===== src/rtl/reset_sequencer_if.sv =====
// Handshake bundle between a reset_sequencer (slave) and the requester/remote reset domain (master).
interface reset_sequencer_if;
  logic req;
  logic ack;
  logic out_rst_n;
  logic busy;
  logic done;
  logic timed_out;

  modport master (
    output req,
    output ack,
    input  out_rst_n,
    input  busy,
    input  done,
    input  timed_out
  );

  modport slave (
    input  req,
    input  ack,
    output out_rst_n,
    output busy,
    output done,
    output timed_out
  );
endinterface


===== src/rtl/reset_sequencer.sv =====
// Source-side reset initiator: holds a remote reset low, waits for the synchronized ack to rise and fall, pulses done.
// Optional RESET_SEQ_TIMEOUT_EN bounds each ack-wait state to TIMEOUT cycles and reports it on timed_out.
module reset_sequencer #(
  parameter int unsigned HOLDCYCLES = 4,
  parameter int unsigned TIMEOUT    = 255,
  parameter int unsigned CNTW       = 8
) (
  input logic              clk,
  input logic              rst_n,
  reset_sequencer_if.slave bus
);

  localparam int unsigned SYNC_STAGES = 2;
  // The counter never needs to pass the largest value it is compared against.
  localparam int unsigned CNT_SPAN = (HOLDCYCLES > TIMEOUT) ? HOLDCYCLES : TIMEOUT;
  localparam logic [CNTW-1:0] CNT_SAT   = CNTW'(CNT_SPAN - 1);
  localparam logic [CNTW-1:0] HOLD_LAST = CNTW'(HOLDCYCLES - 1);
`ifdef RESET_SEQ_TIMEOUT_EN
  localparam logic [CNTW-1:0] WAIT_LAST = CNTW'(TIMEOUT - 1);
`endif

  typedef enum logic [2:0] {
    ST_IDLE     = 3'd0,
    ST_ASSERT   = 3'd1,
    ST_WAIT_ACK = 3'd2,
    ST_RELEASE  = 3'd3,
    ST_FINISH   = 3'd4
  } state_t;

  state_t          state_q, state_d;
  logic [CNTW-1:0] cnt_q, cnt_d, cnt_inc;
  logic            out_rst_n_q, out_rst_n_d;
  logic            busy_q, busy_d;
  logic            done_q, done_d;
  logic            ack_sync;

  (* ASYNC_REG = "TRUE" *) logic [SYNC_STAGES-1:0] ack_sync_q;
  logic [SYNC_STAGES-1:0] ack_sync_d;

`ifdef RESET_SEQ_TIMEOUT_EN
  logic timed_out_q, timed_out_d;
`endif

  genvar gi;

  assign ack_sync_d[0] = bus.ack;
  generate
    for (gi = 1; gi < SYNC_STAGES; gi++) begin : g_ack_sync
      assign ack_sync_d[gi] = ack_sync_q[gi-1];
    end
  endgenerate
  assign ack_sync = ack_sync_q[SYNC_STAGES-1];

  assign cnt_inc = (cnt_q == CNT_SAT) ? cnt_q : cnt_q + CNTW'(1);

  // Next-state logic
  always_comb begin
    state_d = state_q;
    cnt_d   = cnt_q;
`ifdef RESET_SEQ_TIMEOUT_EN
    timed_out_d = timed_out_q;
`endif
    case (state_q)
      ST_IDLE: begin
        cnt_d = '0;
        if (bus.req) begin
          state_d = ST_ASSERT;
`ifdef RESET_SEQ_TIMEOUT_EN
          timed_out_d = 1'b0;
`endif
        end
      end
      ST_ASSERT: begin
        if (cnt_q == HOLD_LAST) begin
          state_d = ST_WAIT_ACK;
          cnt_d   = '0;
        end else begin
          cnt_d = cnt_inc;
        end
      end
      ST_WAIT_ACK: begin
        if (ack_sync) begin
          state_d = ST_RELEASE;
          cnt_d   = '0;
        end
`ifdef RESET_SEQ_TIMEOUT_EN
        else if (cnt_q == WAIT_LAST) begin
          state_d     = ST_RELEASE;
          cnt_d       = '0;
          timed_out_d = 1'b1;
        end else begin
          cnt_d = cnt_inc;
        end
`endif
      end
      ST_RELEASE: begin
        if (!ack_sync) begin
          state_d = ST_FINISH;
          cnt_d   = '0;
        end
`ifdef RESET_SEQ_TIMEOUT_EN
        else if (cnt_q == WAIT_LAST) begin
          state_d     = ST_FINISH;
          cnt_d       = '0;
          timed_out_d = 1'b1;
        end else begin
          cnt_d = cnt_inc;
        end
`endif
      end
      ST_FINISH: begin
        state_d = ST_IDLE;
      end
      default: begin
        state_d = ST_IDLE;
        cnt_d   = '0;
      end
    endcase
  end

  // Outputs are decoded from the next state so they leave a flop, not a decoder.
  always_comb begin
    out_rst_n_d = 1'b1;
    busy_d      = 1'b1;
    done_d      = 1'b0;
    case (state_d)
      ST_IDLE:                busy_d      = 1'b0;
      ST_ASSERT, ST_WAIT_ACK: out_rst_n_d = 1'b0;
      ST_FINISH:              done_d      = 1'b1;
      default:                ;
    endcase
  end

  always_ff @(posedge clk or negedge rst_n) begin
    if (!rst_n) begin
      state_q     <= ST_ASSERT;
      cnt_q       <= '0;
      ack_sync_q  <= '0;
      out_rst_n_q <= 1'b0;
      busy_q      <= 1'b1;
      done_q      <= 1'b0;
    end else begin
      state_q     <= state_d;
      cnt_q       <= cnt_d;
      ack_sync_q  <= ack_sync_d;
      out_rst_n_q <= out_rst_n_d;
      busy_q      <= busy_d;
      done_q      <= done_d;
    end
  end

`ifdef RESET_SEQ_TIMEOUT_EN
  always_ff @(posedge clk or negedge rst_n) begin
    if (!rst_n) begin
      timed_out_q <= 1'b0;
    end else begin
      timed_out_q <= timed_out_d;
    end
  end
  assign bus.timed_out = timed_out_q;
`else
  assign bus.timed_out = 1'b0;
`endif

  assign bus.out_rst_n = out_rst_n_q;
  assign bus.busy      = busy_q;
  assign bus.done      = done_q;

endmodule


===== src/flat_wrapper.sv =====
// flat-port wrapper written by rule: the top's interface ports become plain ports
module reset_sequencer_flat 
#(
  parameter int unsigned HOLDCYCLES = 4,
  parameter int unsigned TIMEOUT    = 255,
  parameter int unsigned CNTW       = 8
)
  (clk, rst_n, bus_req, bus_ack, bus_out_rst_n, bus_busy, bus_done, bus_timed_out);
  reset_sequencer_if bus_i ();
  input logic clk;
  input logic rst_n;
  input wire logic [$bits(bus_i.req)-1:0] bus_req;
  input wire logic [$bits(bus_i.ack)-1:0] bus_ack;
  output wire logic [$bits(bus_i.out_rst_n)-1:0] bus_out_rst_n;
  output wire logic [$bits(bus_i.busy)-1:0] bus_busy;
  output wire logic [$bits(bus_i.done)-1:0] bus_done;
  output wire logic [$bits(bus_i.timed_out)-1:0] bus_timed_out;
  assign bus_i.req = bus_req;
  assign bus_i.ack = bus_ack;
  assign bus_out_rst_n = bus_i.out_rst_n;
  assign bus_busy = bus_i.busy;
  assign bus_done = bus_i.done;
  assign bus_timed_out = bus_i.timed_out;
  reset_sequencer #(.HOLDCYCLES(HOLDCYCLES), .TIMEOUT(TIMEOUT), .CNTW(CNTW)) u_core (.clk(clk), .rst_n(rst_n), .bus(bus_i));
endmodule

===== config.mk =====
export PLATFORM = ihp-sg13g2
export DESIGN_NAME = reset_sequencer_flat
export DESIGN_NICKNAME = d
export VERILOG_FILES = /design/src/rtl/reset_sequencer_if.sv /design/src/rtl/reset_sequencer.sv /design/src/flat_wrapper.sv
export SDC_FILE = /design/constraint.sdc
export NUM_CORES = 1
export LEC_CHECK = 0
export BUFFER_PORTS_ARGS = -buffer_cell sg13g2_buf_4
export CAP_MARGIN = 20
export CORE_AREA = 17 17 80 83
export DETAILED_ROUTE_END_ITERATION = 8
export DIE_AREA = 0 0 97 100
export HOLD_SLACK_MARGIN = 0.02
export PLACE_DENSITY = 0.6
export SYNTH_ARGS = -nofsm -noshare
export SYNTH_HDL_FRONTEND = slang
export SYNTH_SLANG_ARGS = --single-unit

===== constraint.sdc =====
create_clock -name clk -period 1.06 [get_ports clk]
set_input_delay 0.212 -clock clk [delete_from_list [all_inputs] [get_ports clk]]
set_output_delay 0.212 -clock clk [all_outputs]
set_load 0.02 [all_outputs]

===== ihp-sg13g2_excerpts/config.mk =====
# From ihp-sg13g2/config.mk (excerpt)
# The design's config.mk overrides what is set with ?=.
export DONT_USE_CELLS += \
sg13g2_lgcp_1 \
sg13g2_sighold \
sg13g2_slgcp_1 \
sg13g2_dfrbp_2
export CORE_MARGIN ?= 17.5
export PLACE_DENSITY ?= 0.65
export MIN_ROUTING_LAYER    ?= Metal2
export MAX_ROUTING_LAYER    ?= Metal5

===== ihp-sg13g2_excerpts/tech.lef =====
# From ihp-sg13g2/lef/sg13g2_tech.lef (excerpt)
LAYER Metal1
  TYPE ROUTING ;
  DIRECTION HORIZONTAL ;
  PITCH 0.42 ;
  WIDTH 0.16 ;
END Metal1
LAYER Metal2
  TYPE ROUTING ;
  DIRECTION VERTICAL ;
  PITCH 0.48 ;
  WIDTH 0.20 ;
END Metal2
LAYER Metal3
  TYPE ROUTING ;
  DIRECTION HORIZONTAL ;
  PITCH 0.42 ;
  WIDTH 0.20 ;
END Metal3
LAYER Metal4
  TYPE ROUTING ;
  DIRECTION VERTICAL ;
  PITCH 0.48 ;
  WIDTH 0.20 ;
END Metal4
LAYER Metal5
  TYPE ROUTING ;
  DIRECTION HORIZONTAL ;
  PITCH 0.42 ;
  WIDTH 0.20 ;
END Metal5
# From ihp-sg13g2/lef/sg13g2_stdcell.lef (excerpt)
SITE CoreSite
  CLASS CORE ;
  SIZE 0.48 BY 3.78 ;
END CoreSite

===== ihp-sg13g2_excerpts/setRC.tcl =====
# From ihp-sg13g2/setRC.tcl (excerpt)
# Resistance in kohm and capacitance in pF, per um of wire. Final timing uses extracted values instead.
set_layer_rc -layer Metal2 -resistance 2.53519E-03 -capacitance 1.69121E-04
set_layer_rc -layer Metal3 -resistance 1.54329E-03 -capacitance 1.82832E-04
set_layer_rc -layer Metal4 -resistance 6.31424E-04 -capacitance 1.66454E-04
set_layer_rc -layer Metal5 -resistance 6.84051E-04 -capacitance 8.57431E-05
set_wire_rc -signal -resistance 2.07259E-03 -capacitance 1.73072E-04
set_wire_rc -clock -resistance 2.48603E-03 -capacitance 1.44812E-04

===== ihp-sg13g2_excerpts/cells.lib =====
/* Excerpt of the cell library that the flow read, with its values unchanged. It holds, for a
   selection of cell families, the type with the most instances after synthesis of run 1. It also
   covers part of the worst setup path after synthesis of run 1. Delay tables are given for some
   arcs of that path, cut to the rows and columns near its slews and loads. Where several tables fit
   an arc's edges, the slowest sets its delay; tables that set no delay on this path are left out.
   Everything else is left out. */
/* ihp-sg13g2/lib/sg13g2_stdcell_typ_1p20V_25C.lib */
library (sg13g2_stdcell_typ_1p20V_25C) {
  delay_model : table_lookup;
  capacitive_load_unit (1,pf);
  leakage_power_unit : "1pW";
  time_unit : "1ns";
  voltage_unit : "1V";
  nom_temperature : 25;
  nom_voltage : 1.2;
  operating_conditions (sg13g2_stdcell_typ_1p20V_25C) {
    process : 1;
    temperature : 25;
    voltage : 1.2;
  }
  lu_table_template (TIMING_DELAY_7x7ds1) {
    variable_1 : input_net_transition;
    variable_2 : total_output_net_capacitance;
  }
  cell (sg13g2_a21o_1) {
    area : 12.7008;
    pin (X) {
      direction : "output";
      function : "((A1*A2)+B1)";
      timing () {
        related_pin : "A2";
        timing_sense : positive_unate;
        timing_type : combinational;
        when : "!B1";
        cell_rise (TIMING_DELAY_7x7ds1) {
          index_1 ("0.174, 0.3294");
          index_2 ("0.001, 0.0234");
          values ( \
            "0.142171, 0.214277", \
            "0.17877, 0.252846" \
          );
        }
      }
    }
    pin (A1) {
      direction : "input";
      capacitance : 0.00271758;
    }
    pin (A2) {
      direction : "input";
      capacitance : 0.00280734;
    }
    pin (B1) {
      direction : "input";
      capacitance : 0.00263163;
    }
  }
  cell (sg13g2_a21oi_1) {
    area : 9.072;
    pin (Y) {
      direction : "output";
      function : "!((A1*A2)+B1)";
      timing () {
        related_pin : "A1";
        timing_sense : negative_unate;
        timing_type : combinational;
        cell_fall (TIMING_DELAY_7x7ds1) {
          index_1 ("0.0186, 0.0966");
          index_2 ("0.001, 0.0234, 0.039");
          values ( \
            "0.0394872, 0.134277, 0.198303", \
            "0.0686326, 0.176287, 0.240891" \
          );
        }
      }
    }
    pin (A1) {
      direction : "input";
      capacitance : 0.00301392;
    }
    pin (A2) {
      direction : "input";
      capacitance : 0.00304949;
    }
    pin (B1) {
      direction : "input";
      capacitance : 0.00287829;
    }
  }
  cell (sg13g2_a221oi_1) {
    area : 14.5152;
    pin (Y) {
      direction : "output";
      function : "!((A1*A2)+(B1*B2)+C1)";
      timing () {
        related_pin : "A2";
        timing_sense : negative_unate;
        timing_type : combinational;
        when : "(A1 * B1 * !B2 * !C1)";
        cell_rise (TIMING_DELAY_7x7ds1) {
          index_1 ("0.0186, 0.0966, 0.174");
          index_2 ("0.001, 0.0234");
          values ( \
            "0.118621, 0.318279", \
            "0.148888, 0.349803", \
            "0.16945, 0.373222" \
          );
        }
      }
    }
    pin (A1) {
      direction : "input";
      capacitance : 0.00296655;
    }
    pin (A2) {
      direction : "input";
      capacitance : 0.00300247;
    }
    pin (B1) {
      direction : "input";
      capacitance : 0.00292453;
    }
    pin (B2) {
      direction : "input";
      capacitance : 0.00302059;
    }
    pin (C1) {
      direction : "input";
      capacitance : 0.0028559;
    }
  }
  cell (sg13g2_and2_1) {
    area : 9.072;
    pin (X) {
      direction : "output";
      function : "(A*B)";
      timing () {
        related_pin : "A";
        timing_sense : positive_unate;
        timing_type : combinational;
        cell_fall (TIMING_DELAY_7x7ds1) {
          index_1 ("0.0186, 0.0966");
          index_2 ("0.001, 0.0234");
          values ( \
            "0.0563805, 0.112298", \
            "0.0899375, 0.147249" \
          );
        }
      }
    }
    pin (A) {
      direction : "input";
      capacitance : 0.00254256;
    }
    pin (B) {
      direction : "input";
      capacitance : 0.00253612;
    }
  }
  cell (sg13g2_buf_8) {
    area : 23.5872;
    pin (X) {
      direction : "output";
      function : "A";
      timing () {
        related_pin : "A";
        timing_sense : positive_unate;
        timing_type : combinational;
        cell_fall (TIMING_DELAY_7x7ds1) {
          index_1 ("0.0186, 0.0966");
          index_2 ("0.001, 0.1872");
          values ( \
            "0.0630408, 0.128584", \
            "0.100198, 0.166951" \
          );
        }
      }
    }
    pin (A) {
      direction : "input";
      capacitance : 0.00856578;
    }
  }
  cell (sg13g2_dfrbpq_1) {
    area : 48.9888;
    cell_leakage_power : 510.516;
    pin (Q) {
      direction : "output";
      function : "IQ";
      timing () {
        related_pin : "CLK";
        timing_sense : non_unate;
        timing_type : rising_edge;
        cell_fall (TIMING_DELAY_7x7ds1) {
          index_1 ("0.0186, 0.0966, 0.174");
          index_2 ("0.001, 0.0234, 0.039");
          values ( \
            "0.154285, 0.209118, 0.243731", \
            "0.191894, 0.246853, 0.281603", \
            "0.217177, 0.272107, 0.306819" \
          );
        }
      }
    }
    pin (CLK) {
      direction : "input";
      capacitance : 0.00276968;
    }
    pin (D) {
      direction : "input";
      capacitance : 0.00141962;
    }
    pin (RESET_B) {
      direction : "input";
      capacitance : 0.00508666;
    }
    ff (IQ,IQN) {
      clear : "RESET_B'";
      clocked_on : "CLK";
      next_state : "D";
    }
  }
  cell (sg13g2_inv_1) {
    area : 5.4432;
    cell_leakage_power : 63.0032;
    pin (Y) {
      direction : "output";
      function : "!(A)";
    }
    pin (A) {
      direction : "input";
      capacitance : 0.00286745;
    }
  }
  cell (sg13g2_nand2_1) {
    area : 7.2576;
    cell_leakage_power : 81.2456;
    pin (Y) {
      direction : "output";
      function : "!(A*B)";
    }
    pin (A) {
      direction : "input";
      capacitance : 0.00288593;
    }
    pin (B) {
      direction : "input";
      capacitance : 0.00297812;
    }
  }
  cell (sg13g2_o21ai_1) {
    area : 9.072;
    cell_leakage_power : 126.64;
    pin (Y) {
      direction : "output";
      function : "!((A1+A2)*B1)";
    }
    pin (A1) {
      direction : "input";
      capacitance : 0.00337155;
    }
    pin (A2) {
      direction : "input";
      capacitance : 0.0033406;
    }
    pin (B1) {
      direction : "input";
      capacitance : 0.00320963;
    }
  }
}

==> Use of the excerpt's cells after synthesis of run 1 <==
{ "synth_cells_by_type": {"columns": ["cell", "count", "area_um2"], "rows": [
  ["dfrbpq_1", 15, 734.8],
  ["o21ai_1", 9, 81.6],
  ["inv_1", 7, 38.1],
  ["nand2_1", 6, 43.5],
  ["and2_1", 4, 36.3],
  ["a21o_1", 3, 38.1],
  ["a21oi_1", 3, 27.2],
  ["buf_8", 2, 47.2],
  ["a221oi_1", 2, 29.0],
  ["other types (18)", 37, 437.2],
  ["all cells", 88, 1513.1]
]} }

==> Slew, load and delay along the worst setup path after synthesis of run 1 <==
Ideal clock, no wire load.
{ "synth_launch": {"kind": "reg-to-reg", "launch_clock_arrival_ns": 0.0000} }
{ "synth_path_arcs": {"columns": ["cell", "arc", "edges", "input_slew_ns", "fanout", "output_load_pF", "arc_delay_ns"], "rows": [
  ["dfrbpq_1", "CLK->Q", "rise->fall", 0.0000, 2, 0.0284, 0.2112],
  ["buf_8", "A->X", "fall->fall", 0.0936, 10, 0.0300, 0.1092],
  ["and2_1", "A->X", "fall->fall", 0.0292, 2, 0.0059, 0.0732],
  ["a221oi_1", "A2->Y", "fall->rise", 0.0297, 5, 0.0170, 0.2658],
  ["a21o_1", "A2->X", "rise->rise", 0.2783, 1, 0.0030, 0.1732],
  ["a21oi_1", "A1->Y", "rise->fall", 0.0335, 1, 0.0014, 0.0469]
]} }
{ "synth_capture": {"t_arrival_ns": 0.8796, "required_ns": 0.9332, "slack_ns": 0.0536} }

==> impl_results.md, run 1 <==
* Maximum number of pins on one net before global-route repair at 9
* Total vias in the final route at 634
* Mean instance size in the synthesized netlist at 17.20 um^2
* Clock Sinks at 15
* Final Hold Vio Count at 0
* Share of cells above drive strength 1 at between 10 and 15%
* Total Power at 0.001703 W
* Routed length on Metal2 at 1127 um
* Number of hold buffers added after CTS at 0
* Critical path start-end classification: flop to flop
* Max-fanout violation count at 0
* RSZ-0062 raised after global routing: false
* Proportion of netlist area held by the largest area contributor at 48.56%
* Cells after Synth at 88
* Average detailed-routed wire length per instance at about 20 um
* Cell Rows at 16
* First-pass GRT wire length at between 3000 and 4000 um
* Share of the yosys chip area belonging to registers at roughly 50%
* Reg-to-reg critical path startpoint: u_core.ack_sync_q[1]
* Port Buffer Count at 6
* Warnings, synthesis at 1
* Number of global-route vias before repair at 648
* Leading cell types by count after synthesis: 15 x dfrbpq_1, 9 x o21ai_1, 7 x inv_1, 6 x nand2_1
* Post-detail-place hpwl at 1604 um
* Reg clk slew, reported paths at 0.05 ns
* Overall track demand over capacity in global routing at 3.722%
* Ratio of final minimum period to clock period at 91.63%
* Hold path endpoint: u_core.ack_sync_q[0]
* Total of max-cap violations at 0
* Source-to-sink clock delay at the later pin of the worst-skew pair at roughly 0.19 ns
* Data required, critical path at 1.12 ns
* Summed instance area of the synthesized netlist at 0.001513 mm^2
* Layout fillers at 251
* Normalized max-slew margin at 91.71%
* Avg Vias per Cell at 5.925
* Fin Clk Skew at 0.007396 ns
* Total length of routed wires at 2133 um
* Metal3 routed wirelength at 981 um
* Drt pass-1 iters at 4
* Layout overhead on the synthesized area at 8.273%
* Worst hold path stage count at 1
* Non-Filler Cell Area, Final at 0.001638 mm^2
* Core Box Area at 0.003774 mm^2
* Fmax achieved at 1.030 GHz
* Die area at 0.009700 mm^2
* Power density of the placed cells at 1040 mW/mm^2
* Final max-slew violation count at 0
* Maximum root-to-sink buffer count at 2
* Maximum resistive drop on vdd at 3.646 mV
* DRC violations left at 0
* Initial core utilization at between 40% and 50%
* Hold Startpoint: bus_ack
* Violation count after the first detailed-route iteration at 44
* Lkg Pwr at 136.9 nW
* Type of element launching the critical path: flop
* Number of different library cells in the post-synthesis netlist at 27
* Crit. Startpoint: u_core.ack_sync_q[1]
* Terminus of the critical flop-to-flop path: u_core.cnt_q[6]
* CTS tree: done
* Number of levels the H-tree was split into at 2
* Count of buffers added by post-CTS timing repair for setup at 0
* Yosys top cell by area: dfrbpq_1
* Final sum of negative setup slack at 0 ns
* Nets in the synthesized netlist at 92
* Global route overflow at 0
* Clock root cell: buf_2
* Min-delay worst type: primary input to flop
* Tightest Pin Transition at 0.2078 ns
* Run status: finished, final reports clean
* Largest cells by area after synthesis: dfrbpq_1 49%, o21ai_1 5.4%, xnor2_1 3.8%
* Final setup violation count at 0
* Min Tclk post-route at 0.9713 ns
* Die width at 97 um
* Diode insertion count for antenna repair at 0
* Setup crit end kind: flop
* Residual antenna-violating net count after detailed routing at 0
* Tapcells inserted at 0
* CP arrival at 1.03 ns
* Die height at 100 um
* Antenna violations before repair at 0
* Total CTS buffers at 5
* I/O Pins at 8
* Placed cell area at ~0.0016 mm^2
* Most used flip-flop cell after synthesis: dfrbpq_1
* Leading cell type by number of instances after synthesis: dfrbpq_1
* Maximum fanout along the worst path at 6
* Reg2reg setup slack at 0.09 ns
* Metal4 WL post-DR at 24 um
* Worst reg2reg path depth at 5
* Resize count post-CTS at 0
* Flop and latch count out of synthesis at 15
* Final nets at 112
* Global placer's final weighted congestion at 0.4746
[stage by stage]
stage	setup slack (ns)	instances	hold WS [ns]	utilization [%]
2_1_floorplan	0.05357	88	0.1836	-
3_3_place_gp	0.1021	101	0.1859	41.92
3_5_place_dp	0.07968	101	0.1861	41.92
4_1_cts	0.05861	107	0.1028	43.27
5_1_grt	0.004844	107	0.08063	43.41
6_report	0.08872	107	0.1126	43.41
[cells by family after synthesis]
group	after synthesis	synth area share [%]
other	1	0.4797
and+or+nand+nor	35	22.06
muxes	1	1.199
DFF	15	48.56
buffers and inverters	11	9.113
xor gates and xnor gates	5	4.797
AOI/OAI and AO/OA	20	13.78
[how the worst max path moves through the flow]
stage	slack, ns	endpoint	cells past startpoint
after floorplan	0.05	u_core.cnt_q[6]	5
after CTS	0.06	u_core.cnt_q[6]	5
after global routing	0.005	u_core.cnt_q[5]	5
after detailed placement	0.08	u_core.cnt_q[6]	5
after global placement	0.10	u_core.cnt_q[7]	5
final	0.09	u_core.cnt_q[6]	5
[layout by cell type (no fill, tap or decap), drive strengths merged]
cell type  Yosys  final
buf            4     22
dfrbpq        15     15
o21ai          9      9
inv            7      8
nand2          6      6
and2           4      4
nor2           4      4
xnor2          4      4
nand3b         3      3
nand2b         3      3
a22oi          3      3
nor2b          3      3
a21o           3      3
nand3          3      3
a21oi          3      3
or4            2      2
or2            2      2
nand4          2      2
a221oi         2      2
mux2           1      1
nor3           1      1
and4           1      1
xor2           1      1
and3           1      1
tielo          1      1
[sequential cells by signal, indices dropped and copies added, names as in the netlist]
register	flops
u_core.cnt_q	8
u_core.ack_sync_q	2
u_core.state_q	2
u_core.bus.busy	1
u_core.bus.done	1
u_core.bus.out_rst_n	1
[metal layers]
layer	part of all wire [%]	GRT usage (%)	up-vias
Metal5	0	0	-
Metal4	1.1	0	0
Metal3	46	5.849	10
Metal2	53	9.590	273
Metal1	-	-	351
[area by class of cell]
class	count	area [um^2]	share of cell area, %
flip-flops and latches	15	738.5	45.07
multi-input cells	61	633.2	38.65
repair buffers	17	168.7	10.30
clock buffers	5	45.36	2.769
inverters	7	39.92	2.436
tie cells	1	7.258	0.4430
clock inverters	1	5.443	0.3322
[critical path, cell delays in order, from the launching register on]
cell,delay (ns)
dfrbpq_1,0.24
xor2_1,0.14
a221oi_1,0.13
buf_1,0.15
nand3_1,0.11
a21oi_1,0.08
[report_power, final]
group	switching (W)	internal, W
combinational	0.000248	0.000238
clock	0.000128	0.0000959
sequential	0.0000717	0.000921
No activity file was read; power rests on OpenSTA's default activity.
==> run 2, diff against run 1 <==
--- a/config.mk
+++ b/config.mk
@@ -5,13 +5,14 @@
 export SDC_FILE = /design/constraint.sdc
 export NUM_CORES = 1
 export LEC_CHECK = 0
+export ABC_AREA = 1
 export BUFFER_PORTS_ARGS = -buffer_cell sg13g2_buf_4
 export CAP_MARGIN = 20
 export CORE_AREA = 17 17 80 83
 export DETAILED_ROUTE_END_ITERATION = 8
 export DIE_AREA = 0 0 97 100
 export HOLD_SLACK_MARGIN = 0.02
-export PLACE_DENSITY = 0.6
+export PLACE_DENSITY = 0.61
 export SYNTH_ARGS = -nofsm -noshare
 export SYNTH_HDL_FRONTEND = slang
 export SYNTH_SLANG_ARGS = --single-unit
==> run 2 against run 1 <==
- die area is the same
- design area rose by 3.7%
- synthesized cell count is 23% higher
- sequential power about the same
==> impl_results.md, run 2 <==
* Residual antenna-violating net count after detailed routing at 0 (unchanged)
* Share of cells above drive strength 1 at 24.39% (+10 points)
* Maximum number of pins on one net before global-route repair at 9 (unchanged)
* Tightest Pin Transition at 0.1509 ns (-0.05689 ns)
* Maximum resistive drop on vdd at 9.426 mV (+160%)
* Die width at 97 um (unchanged)
* Post-detail-place hpwl at 1782 um (+11%)
* Summed instance area of the synthesized netlist at 0.001537 mm^2 (+1.6%)
* Metal3 routed wirelength at 1083 um (+10%)
* Overall track demand over capacity in global routing at 3.856% (+0.13 points)
* Layout overhead on the synthesized area at 10.51%
* Most used flip-flop cell after synthesis: dfrbpq_1
* Source-to-sink clock delay at the later pin of the worst-skew pair at 0.19 ns (about the same)
* Total length of routed wires at 2358 um (+11%)
* Total vias in the final route at 713 (+12%)
* Metal4 WL post-DR at 57 um (+140%)
* Most common cell after layout, fill and taps aside: nand2_1
* Violation count after the first detailed-route iteration at 34 (-23%)
* Largest cells by area after synthesis: dfrbpq_1 48%, nand2_1 11%, nor2_1 6.1%
* Maximum root-to-sink buffer count at 2 (unchanged)
* Initial core utilization at 40.72% (+0.62 points)
* Final max-slew violation count at 0 (unchanged)
* Yosys top cell by area: dfrbpq_1
* Critical path start-end classification: flop to flop
* CTS tree: done
* DRC violations left at 0 (unchanged)
* Non-filler instance count after layout at 123 (+15%)
* Most frequent cells in the layout: 23 x nand2_1, 15 x dfrbpq_1, 13 x nor2_1
* Warnings, synthesis at 1 (unchanged)
* Lkg Pwr at 136.6 nW (-0.23%)
* Setup crit end kind: flop
* Maximum fanout along the worst path at 8 (+2)
* Final sum of negative setup slack at 0 ns (unchanged)
* Normalized max-slew margin at 93.98% (+2.3 points)
* Leading cell type by number of instances after synthesis: nand2_1
* Cell total after placement at 115 (+14%)
* Final setup violation count at 0 (unchanged)
* Number of levels the H-tree was split into at 2 (unchanged)
* Final nets at 128 (+14%)
* Nets in the synthesized netlist at 112 (+22%)
* Cells after Synth at 108 (+23%)
* RSZ-0062 raised after global routing: false
* Data required, critical path at 1.13 ns (about the same)
* Die height at 100 um (unchanged)
* Flop and latch count out of synthesis at 15 (unchanged)
* Final Hold Vio Count at 0 (unchanged)
* Drt pass-1 iters at 4 (unchanged)
* Power density of the placed cells at 1039 mW/mm^2 (-0.11%)
* Average detailed-routed wire length per instance at 19.17 um (-3.8%)
* Proportion of netlist area held by the largest area contributor at 47.82% (-0.75 points)
* Fmax achieved at 1.040 GHz (+0.97%)
* Number of different library cells in the post-synthesis netlist at 21 (-22%)
* Global route overflow at 0 (unchanged)
* Largest registers: u_core.cnt_q x8, u_core.ack_sync_q x2, u_core.state_q x2
* Ratio of final minimum period to clock period at 90.75% (-0.88 points)
* Type of element launching the critical path: flop
* Min Tclk post-route at 0.9619 ns (-0.009362 ns)
* Tapcells inserted at 0 (unchanged)
* Antenna violations before repair at 0 (unchanged)
* Mean instance size in the synthesized netlist at 14.23 um^2 (-17%)
* First-pass GRT wire length at 3852 um (+3.1%)
* Total CTS buffers at 5 (unchanged)
* Number of global-route vias before repair at 709 (+9.4%)
* Fin Clk Skew at 0.01469 ns (+0.007293 ns)
* Diode insertion count for antenna repair at 0 (unchanged)
* Die area at 0.009700 mm^2 (unchanged)
* Number of flip-flops under the largest register name at 8 (unchanged)
* Reg clk slew, reported paths at 0.04 ns (about the same)
* CP arrival at 1.03 ns (about the same)
* Run status: finished, final reports clean
* Max-fanout violation count at 0 (unchanged)
* Avg Vias per Cell at 5.797 (-2.2%)
* Register bank with the most flops: u_core.cnt_q
* Share of the yosys chip area belonging to registers at 47.82% (-0.75 points)
* I/O Pins at 8 (unchanged)
* Core Box Area at 0.003774 mm^2 (unchanged)
* Min-delay worst type: primary input to flop
* Total of max-cap violations at 0 (unchanged)
* Port Buffer Count at 6 (unchanged)
* Cell Rows at 16 (unchanged)
* Leading cell types by count after synthesis: 23 x nand2_1, 15 x dfrbpq_1, 13 x nor2_1, 9 x inv_1, 7 x o21ai_1
* Global placer's final weighted congestion at 0.4748 (about the same)
* Routed length on Metal2 at 1217 um (+8.0%)
* Clock root cell: buf_2
* Clock Sinks at 15 (unchanged)
-- run 2: changes by cell type after synthesis, sizes merged, moves of 3 or more --
cell | before | now
inv | 7 | 10
a21oi | 3 | 6
nand2 | 6 | 29
buf | 4 | 1
xnor2 | 4 | 1
a22oi | 3 | 0
nor3 | 1 | 5
and2 | 4 | 0
nor2 | 4 | 19
-- run 2: cell families (layout without fill, tap and decap cells) --
kind of cell    Yosys count  count (layout)  synth area share (%)
xor+xnor                  1               1                0.9445
flops                    15              15                 47.82
buf+inv                  11              26                 4.368
simple gates             66              66                 37.90
other cells               1               1                0.4723
compound gates           14              14                 8.501
-- run 2: final timing paths --
kind	slack, ns	depth (start not counted)	from	endpoint
worst max-delay path	0.1	7	u_core.bus.done	u_core.cnt_q[1]
worst min-delay path	0.12	1	bus_ack	u_core.ack_sync_q[0]
worst max register to register	0.1	7	u_core.bus.done	u_core.cnt_q[1]
worst min register to register	0.20	0	u_core.ack_sync_q[0]	u_core.ack_sync_q[1]
max in group asynchronous	0.61	2	rst_n	u_core.state_q[0]
min in group asynchronous	0.23	1	rst_n	u_core.cnt_q[7]
-- run 2: power by group --
part           switching, W  internal (W)
Sequential        0.0000701      0.000943
Combinational      0.000305      0.000222
Clock              0.000127     0.0000960
Total              0.000503       0.00126
-- run 2: metal layers --
| layer | vias up | share of wire [%] | track usage [%] |
|---|---|---|---|
| Metal1 | 382 | - | - |
| Metal2 | 318 | 52 | 9.377 |
| Metal3 | 13 | 46 | 6.457 |
| Metal4 | 0 | 2.4 | 0 |
| Metal5 | - | 0 | 0 |
-- run 2: cell type report --
class | count | area [um^2]
Inverter | 10 | 59.88
Multi-Input combinational cell | 81 | 727.6
Clock buffer | 5 | 45.36
Tie cell | 1 | 7.258
Sequential cell | 15 | 734.8
Fill cell | 229 | 2076
Clock inverter | 1 | 5.443
Timing Repair Buffer | 10 | 117.9
-- run 2: critical path: stages (launching register included) --
cell and delay [ns]:
dfrbpq_1 0.25, inv_4 0.05, nand2_1 0.05, nor2_1 0.06, a21oi_1 0.13, nand2_2 0.17
a21oi_1 0.11, nor2_1 0.04
-- run 2: what timing repair did --
action,4_1_cts,5_1_grt
gates resized for setup,0,0
setup buffers,0,2
endpoints found under the setup margin,0,1
hold buffers,0,0
-- run 2: stage by stage --
step	setup WS [ns]	util, %	total power [W]	hold slack [ns]	area [um^2]
final	0.09808	45.00	0.001764	0.1190	1698
after global routing	0.0005862	45.00	0.001859	0.09515	1698
after CTS	0.09883	44.62	0.001748	0.1119	1684
after detailed placement	0.1059	43.27	0.001526	0.1894	1633
after global placement	0.1226	43.27	0.001526	0.1870	1633
after floorplan	0.1819	-	0.001367	0.1836	1537
==> run 3, diff against run 2 <==
--- a/config.mk
+++ b/config.mk
@@ -6,11 +6,12 @@
 export NUM_CORES = 1
 export LEC_CHECK = 0
 export ABC_AREA = 1
-export BUFFER_PORTS_ARGS = -buffer_cell sg13g2_buf_4
+export ABC_CLOCK_PERIOD_IN_PS = 1060
+export BUFFER_PORTS_ARGS = -buffer_cell sg13g2_buf_1
 export CAP_MARGIN = 20
-export CORE_AREA = 17 17 80 83
+export CORE_AREA = 18 18 81 84
 export DETAILED_ROUTE_END_ITERATION = 8
-export DIE_AREA = 0 0 97 100
+export DIE_AREA = 0 0 99 102
 export HOLD_SLACK_MARGIN = 0.02
 export PLACE_DENSITY = 0.61
 export SYNTH_ARGS = -nofsm -noshare
==> run 3 against run 2 <==
- via count increased by 4.8%
- clock skew decreased by 0.0026 ns
- first-iteration DRC count is 97% higher
- critical endpoint is now u_core.cnt_q[2]
- maximum frequency fell by 5.0%
- largest cell class unchanged
- die area increased by 4.1%
- critical path type unchanged
- sequential share of layout area shrank 0.31 points
- power increased by 1.4%
- global-route usage about the same
- core utilization decreased by 2.2 points
- register-to-register slack worse by 0.05 ns
==> impl_results.md, run 3 (synthesized netlist as in run 2, its figures left out) <==
* First-pass GRT wire length at 4104 um (+6.5%)
* Avg Vias per Cell at 5.746 (-0.87%)
* Min-delay worst type: primary input to flop
* Non-filler instance count after layout at 130 (+5.7%)
* Initial core utilization at 38.33% (-2.4 points)
* Total vias in the final route at 747 (+4.8%)
* Fmax achieved at 0.9878 GHz (-5.0%)
* Layout overhead on the synthesized area at 11.57%
* Most frequent cells in the layout: 23 x nand2_1, 15 x buf_1, 14 x dfrbpq_1
* Source-to-sink clock delay at the later pin of the worst-skew pair at 0.19 ns (about the same)
* Reg2reg setup slack at 0.05 ns (-0.05 ns)
* Most common cell on crit path: buf_1
* Worst-path cell chain: nor2_1, nand2b_2, buf_1, buf_1, nor3_1, nand2_1, o21ai_1
* Critical-path top delay cell: dfrbpq_1
* Placed cell area at 0.001602 mm^2 (-1.9%)
* Post-placement setup slack at 0.1070 ns (+0.001089 ns)
* Cell total after placement at 116 (+0.87%)
* Die height at 102 um (+2.0%)
* Number of global-route vias before repair at 712 (+0.42%)
* Drt pass-1 iters at 4 (unchanged)
* Number of levels the H-tree was split into at 2 (unchanged)
* Final nets at 135 (+5.5%)
* Critical path start-end classification: flop to flop
* Tightest Pin Transition at 0.1579 ns (+0.007009 ns)
* Run status: finished, final reports clean
* Reg clk slew, reported paths at 0.05 ns (about the same)
* Type of element launching the critical path: flop
* Clock root cell: buf_2
* Die width at 99 um (+2.1%)
* Final max-slew violation count at 0 (unchanged)
* Clock Sinks at 15 (unchanged)
* DRC violations left at 0 (unchanged)
* Non-Filler Cell Area, Final at 0.001715 mm^2 (+0.96%)
* Fin Clk Skew at 0.01207 ns (-0.002614 ns)
* Violation count after the first detailed-route iteration at 67 (+97%)
* Antenna violations before repair at 0 (unchanged)
* Maximum number of pins on one net before global-route repair at 9 (unchanged)
* Most common cell after layout, fill and taps aside: nand2_1
* CP arrival at 1.07 ns (+0.04 ns)
* Global placer's final weighted congestion at 0.4543 (-4.3%)
* Ratio of final minimum period to clock period at 95.51% (+4.8 points)
* Total CTS buffers at 5 (unchanged)
* Port Buffer Count at 6 (unchanged)
* Diode insertion count for antenna repair at 0 (unchanged)
* Lkg Pwr at 147.8 nW (+8.2%)
* Post-detail-place hpwl at 1791 um (+0.50%)
* Max-fanout violation count at 0 (unchanged)
* Buffering stage count on the worst path with inverters included at 2 (+1)
* Largest delay contributor family on the critical path: simple AND/OR/NAND/NOR gates
* Share of cells above drive strength 1 at 20.00% (-4.4 points)
* Total of max-cap violations at 0 (unchanged)
* Total length of routed wires at 2493 um (+5.7%)
* Die area at 0.01010 mm^2 (+4.1%)
* Cell Rows at 17 (+1)
* Core Box Area at 0.004010 mm^2 (+6.2%)
* I/O Pins at 8 (unchanged)
* Normalized max-slew margin at 93.70% (-0.28 points)
* Maximum root-to-sink buffer count at 2 (unchanged)
* Residual antenna-violating net count after detailed routing at 0 (unchanged)
* Total Power at 0.001789 W (+1.4%)
* Maximum fanout along the worst path at 5 (-3)
* Setup crit end kind: flop
* Data required, critical path at 1.12 ns (about the same)
* CTS tree: done
* Number of flip-flops under the largest register name at 8 (unchanged)
* Overall track demand over capacity in global routing at 3.838% (-0.017 points)
* Min Tclk post-route at 1.012 ns (+0.05047 ns)
* Tapcells inserted at 0 (unchanged)
* Average detailed-routed wire length per instance at 19.18 um (about the same)
* Final core area utilization at 42.76% (-2.2 points)
* Final setup violation count at 0 (unchanged)
* Final Hold Vio Count at 0 (unchanged)
* Maximum resistive drop on vdd at 12.99 mV (+38%)
* Worst-case setup margin in the final layout at 0.04761 ns (-0.05047 ns)
* Register bank with the most flops: u_core.cnt_q
* Largest registers: u_core.cnt_q x8, u_core.ack_sync_q x2, u_core.state_q x2
* Global route overflow at 0 (unchanged)
* Power density of the placed cells at 1043 mW/mm^2 (+0.45%)
* Slowest cell delay on critical path at 0.22 ns (-0.03 ns)
[run 3: cell count changes in the layout (fill, tap and decap cells not counted)]
cell / previous run / this run
dfrbpq_1: 15 / 14
buf_4: 6 / 1
buf_1: 3 / 15
dfrbpq_2: 0 / 1
[run 3: cell type report]
cell class,count,area (um^2)
Clock buffer,5,45.36
Clock inverter,1,5.443
Fill cell,261,2295
Inverter,10,59.88
Multi-Input combinational cell,81,727.6
Sequential cell,15,736.6
Tie cell,1,7.258
Timing Repair Buffer,17,132.5
[run 3: per-stage QoR]
stage	hold WS, ns	TNS (ns)
finish	0.1039	0
CTS	0.09371	0
global route	0.08128	-0.0009946
floorplan	0.1836	0
global placement	0.1850	0
detailed placement	0.1864	0
[run 3: metal layers]
metal | up-vias | GRT usage (%) | routed length, um
Metal4 | 0 | 0 | 45
Metal3 | 19 | 5.871 | 983
Metal2 | 332 | 9.873 | 1464
Metal1 | 396 | - | -
Metal5 | - | 0 | 0
[run 3: worst reg2reg max path, stage delays in order (launching register included)]
cell and delay, ns:
dfrbpq_1 0.22, nor2_1 0.12, nand2b_2 0.12, buf_1 0.11, buf_1 0.08, nor3_1 0.11, nand2_1 0.07, o21ai_1 0.05
[run 3: repair_timing]
action	CTS	global route
resized for setup	0	1
endpoints found under the setup margin	0	5
setup buffers	0	8
hold buffers	0	0
[run 3: power by group]
part | total (W) | internal [W] | switching [W]
logic | 0.000541 | 0.000221 | 0.000320
clock network | 0.000234 | 0.0000962 | 0.000138
registers | 0.00101 | 0.000943 | 0.0000706
total | 0.00179 | 0.00126 | 0.000529
[run 3: worst paths after layout]
check,start,to,depth (start not counted)
hold reg to reg,u_core.ack_sync_q[0],u_core.ack_sync_q[1],0
min in group asynchronous,rst_n,u_core.ack_sync_q[0],1
setup / recovery,u_core.state_q[1],u_core.cnt_q[2],7
max in group asynchronous,rst_n,u_core.cnt_q[2],2
setup reg to reg,u_core.state_q[1],u_core.cnt_q[2],7
hold / removal,bus_ack,u_core.ack_sync_q[0],1
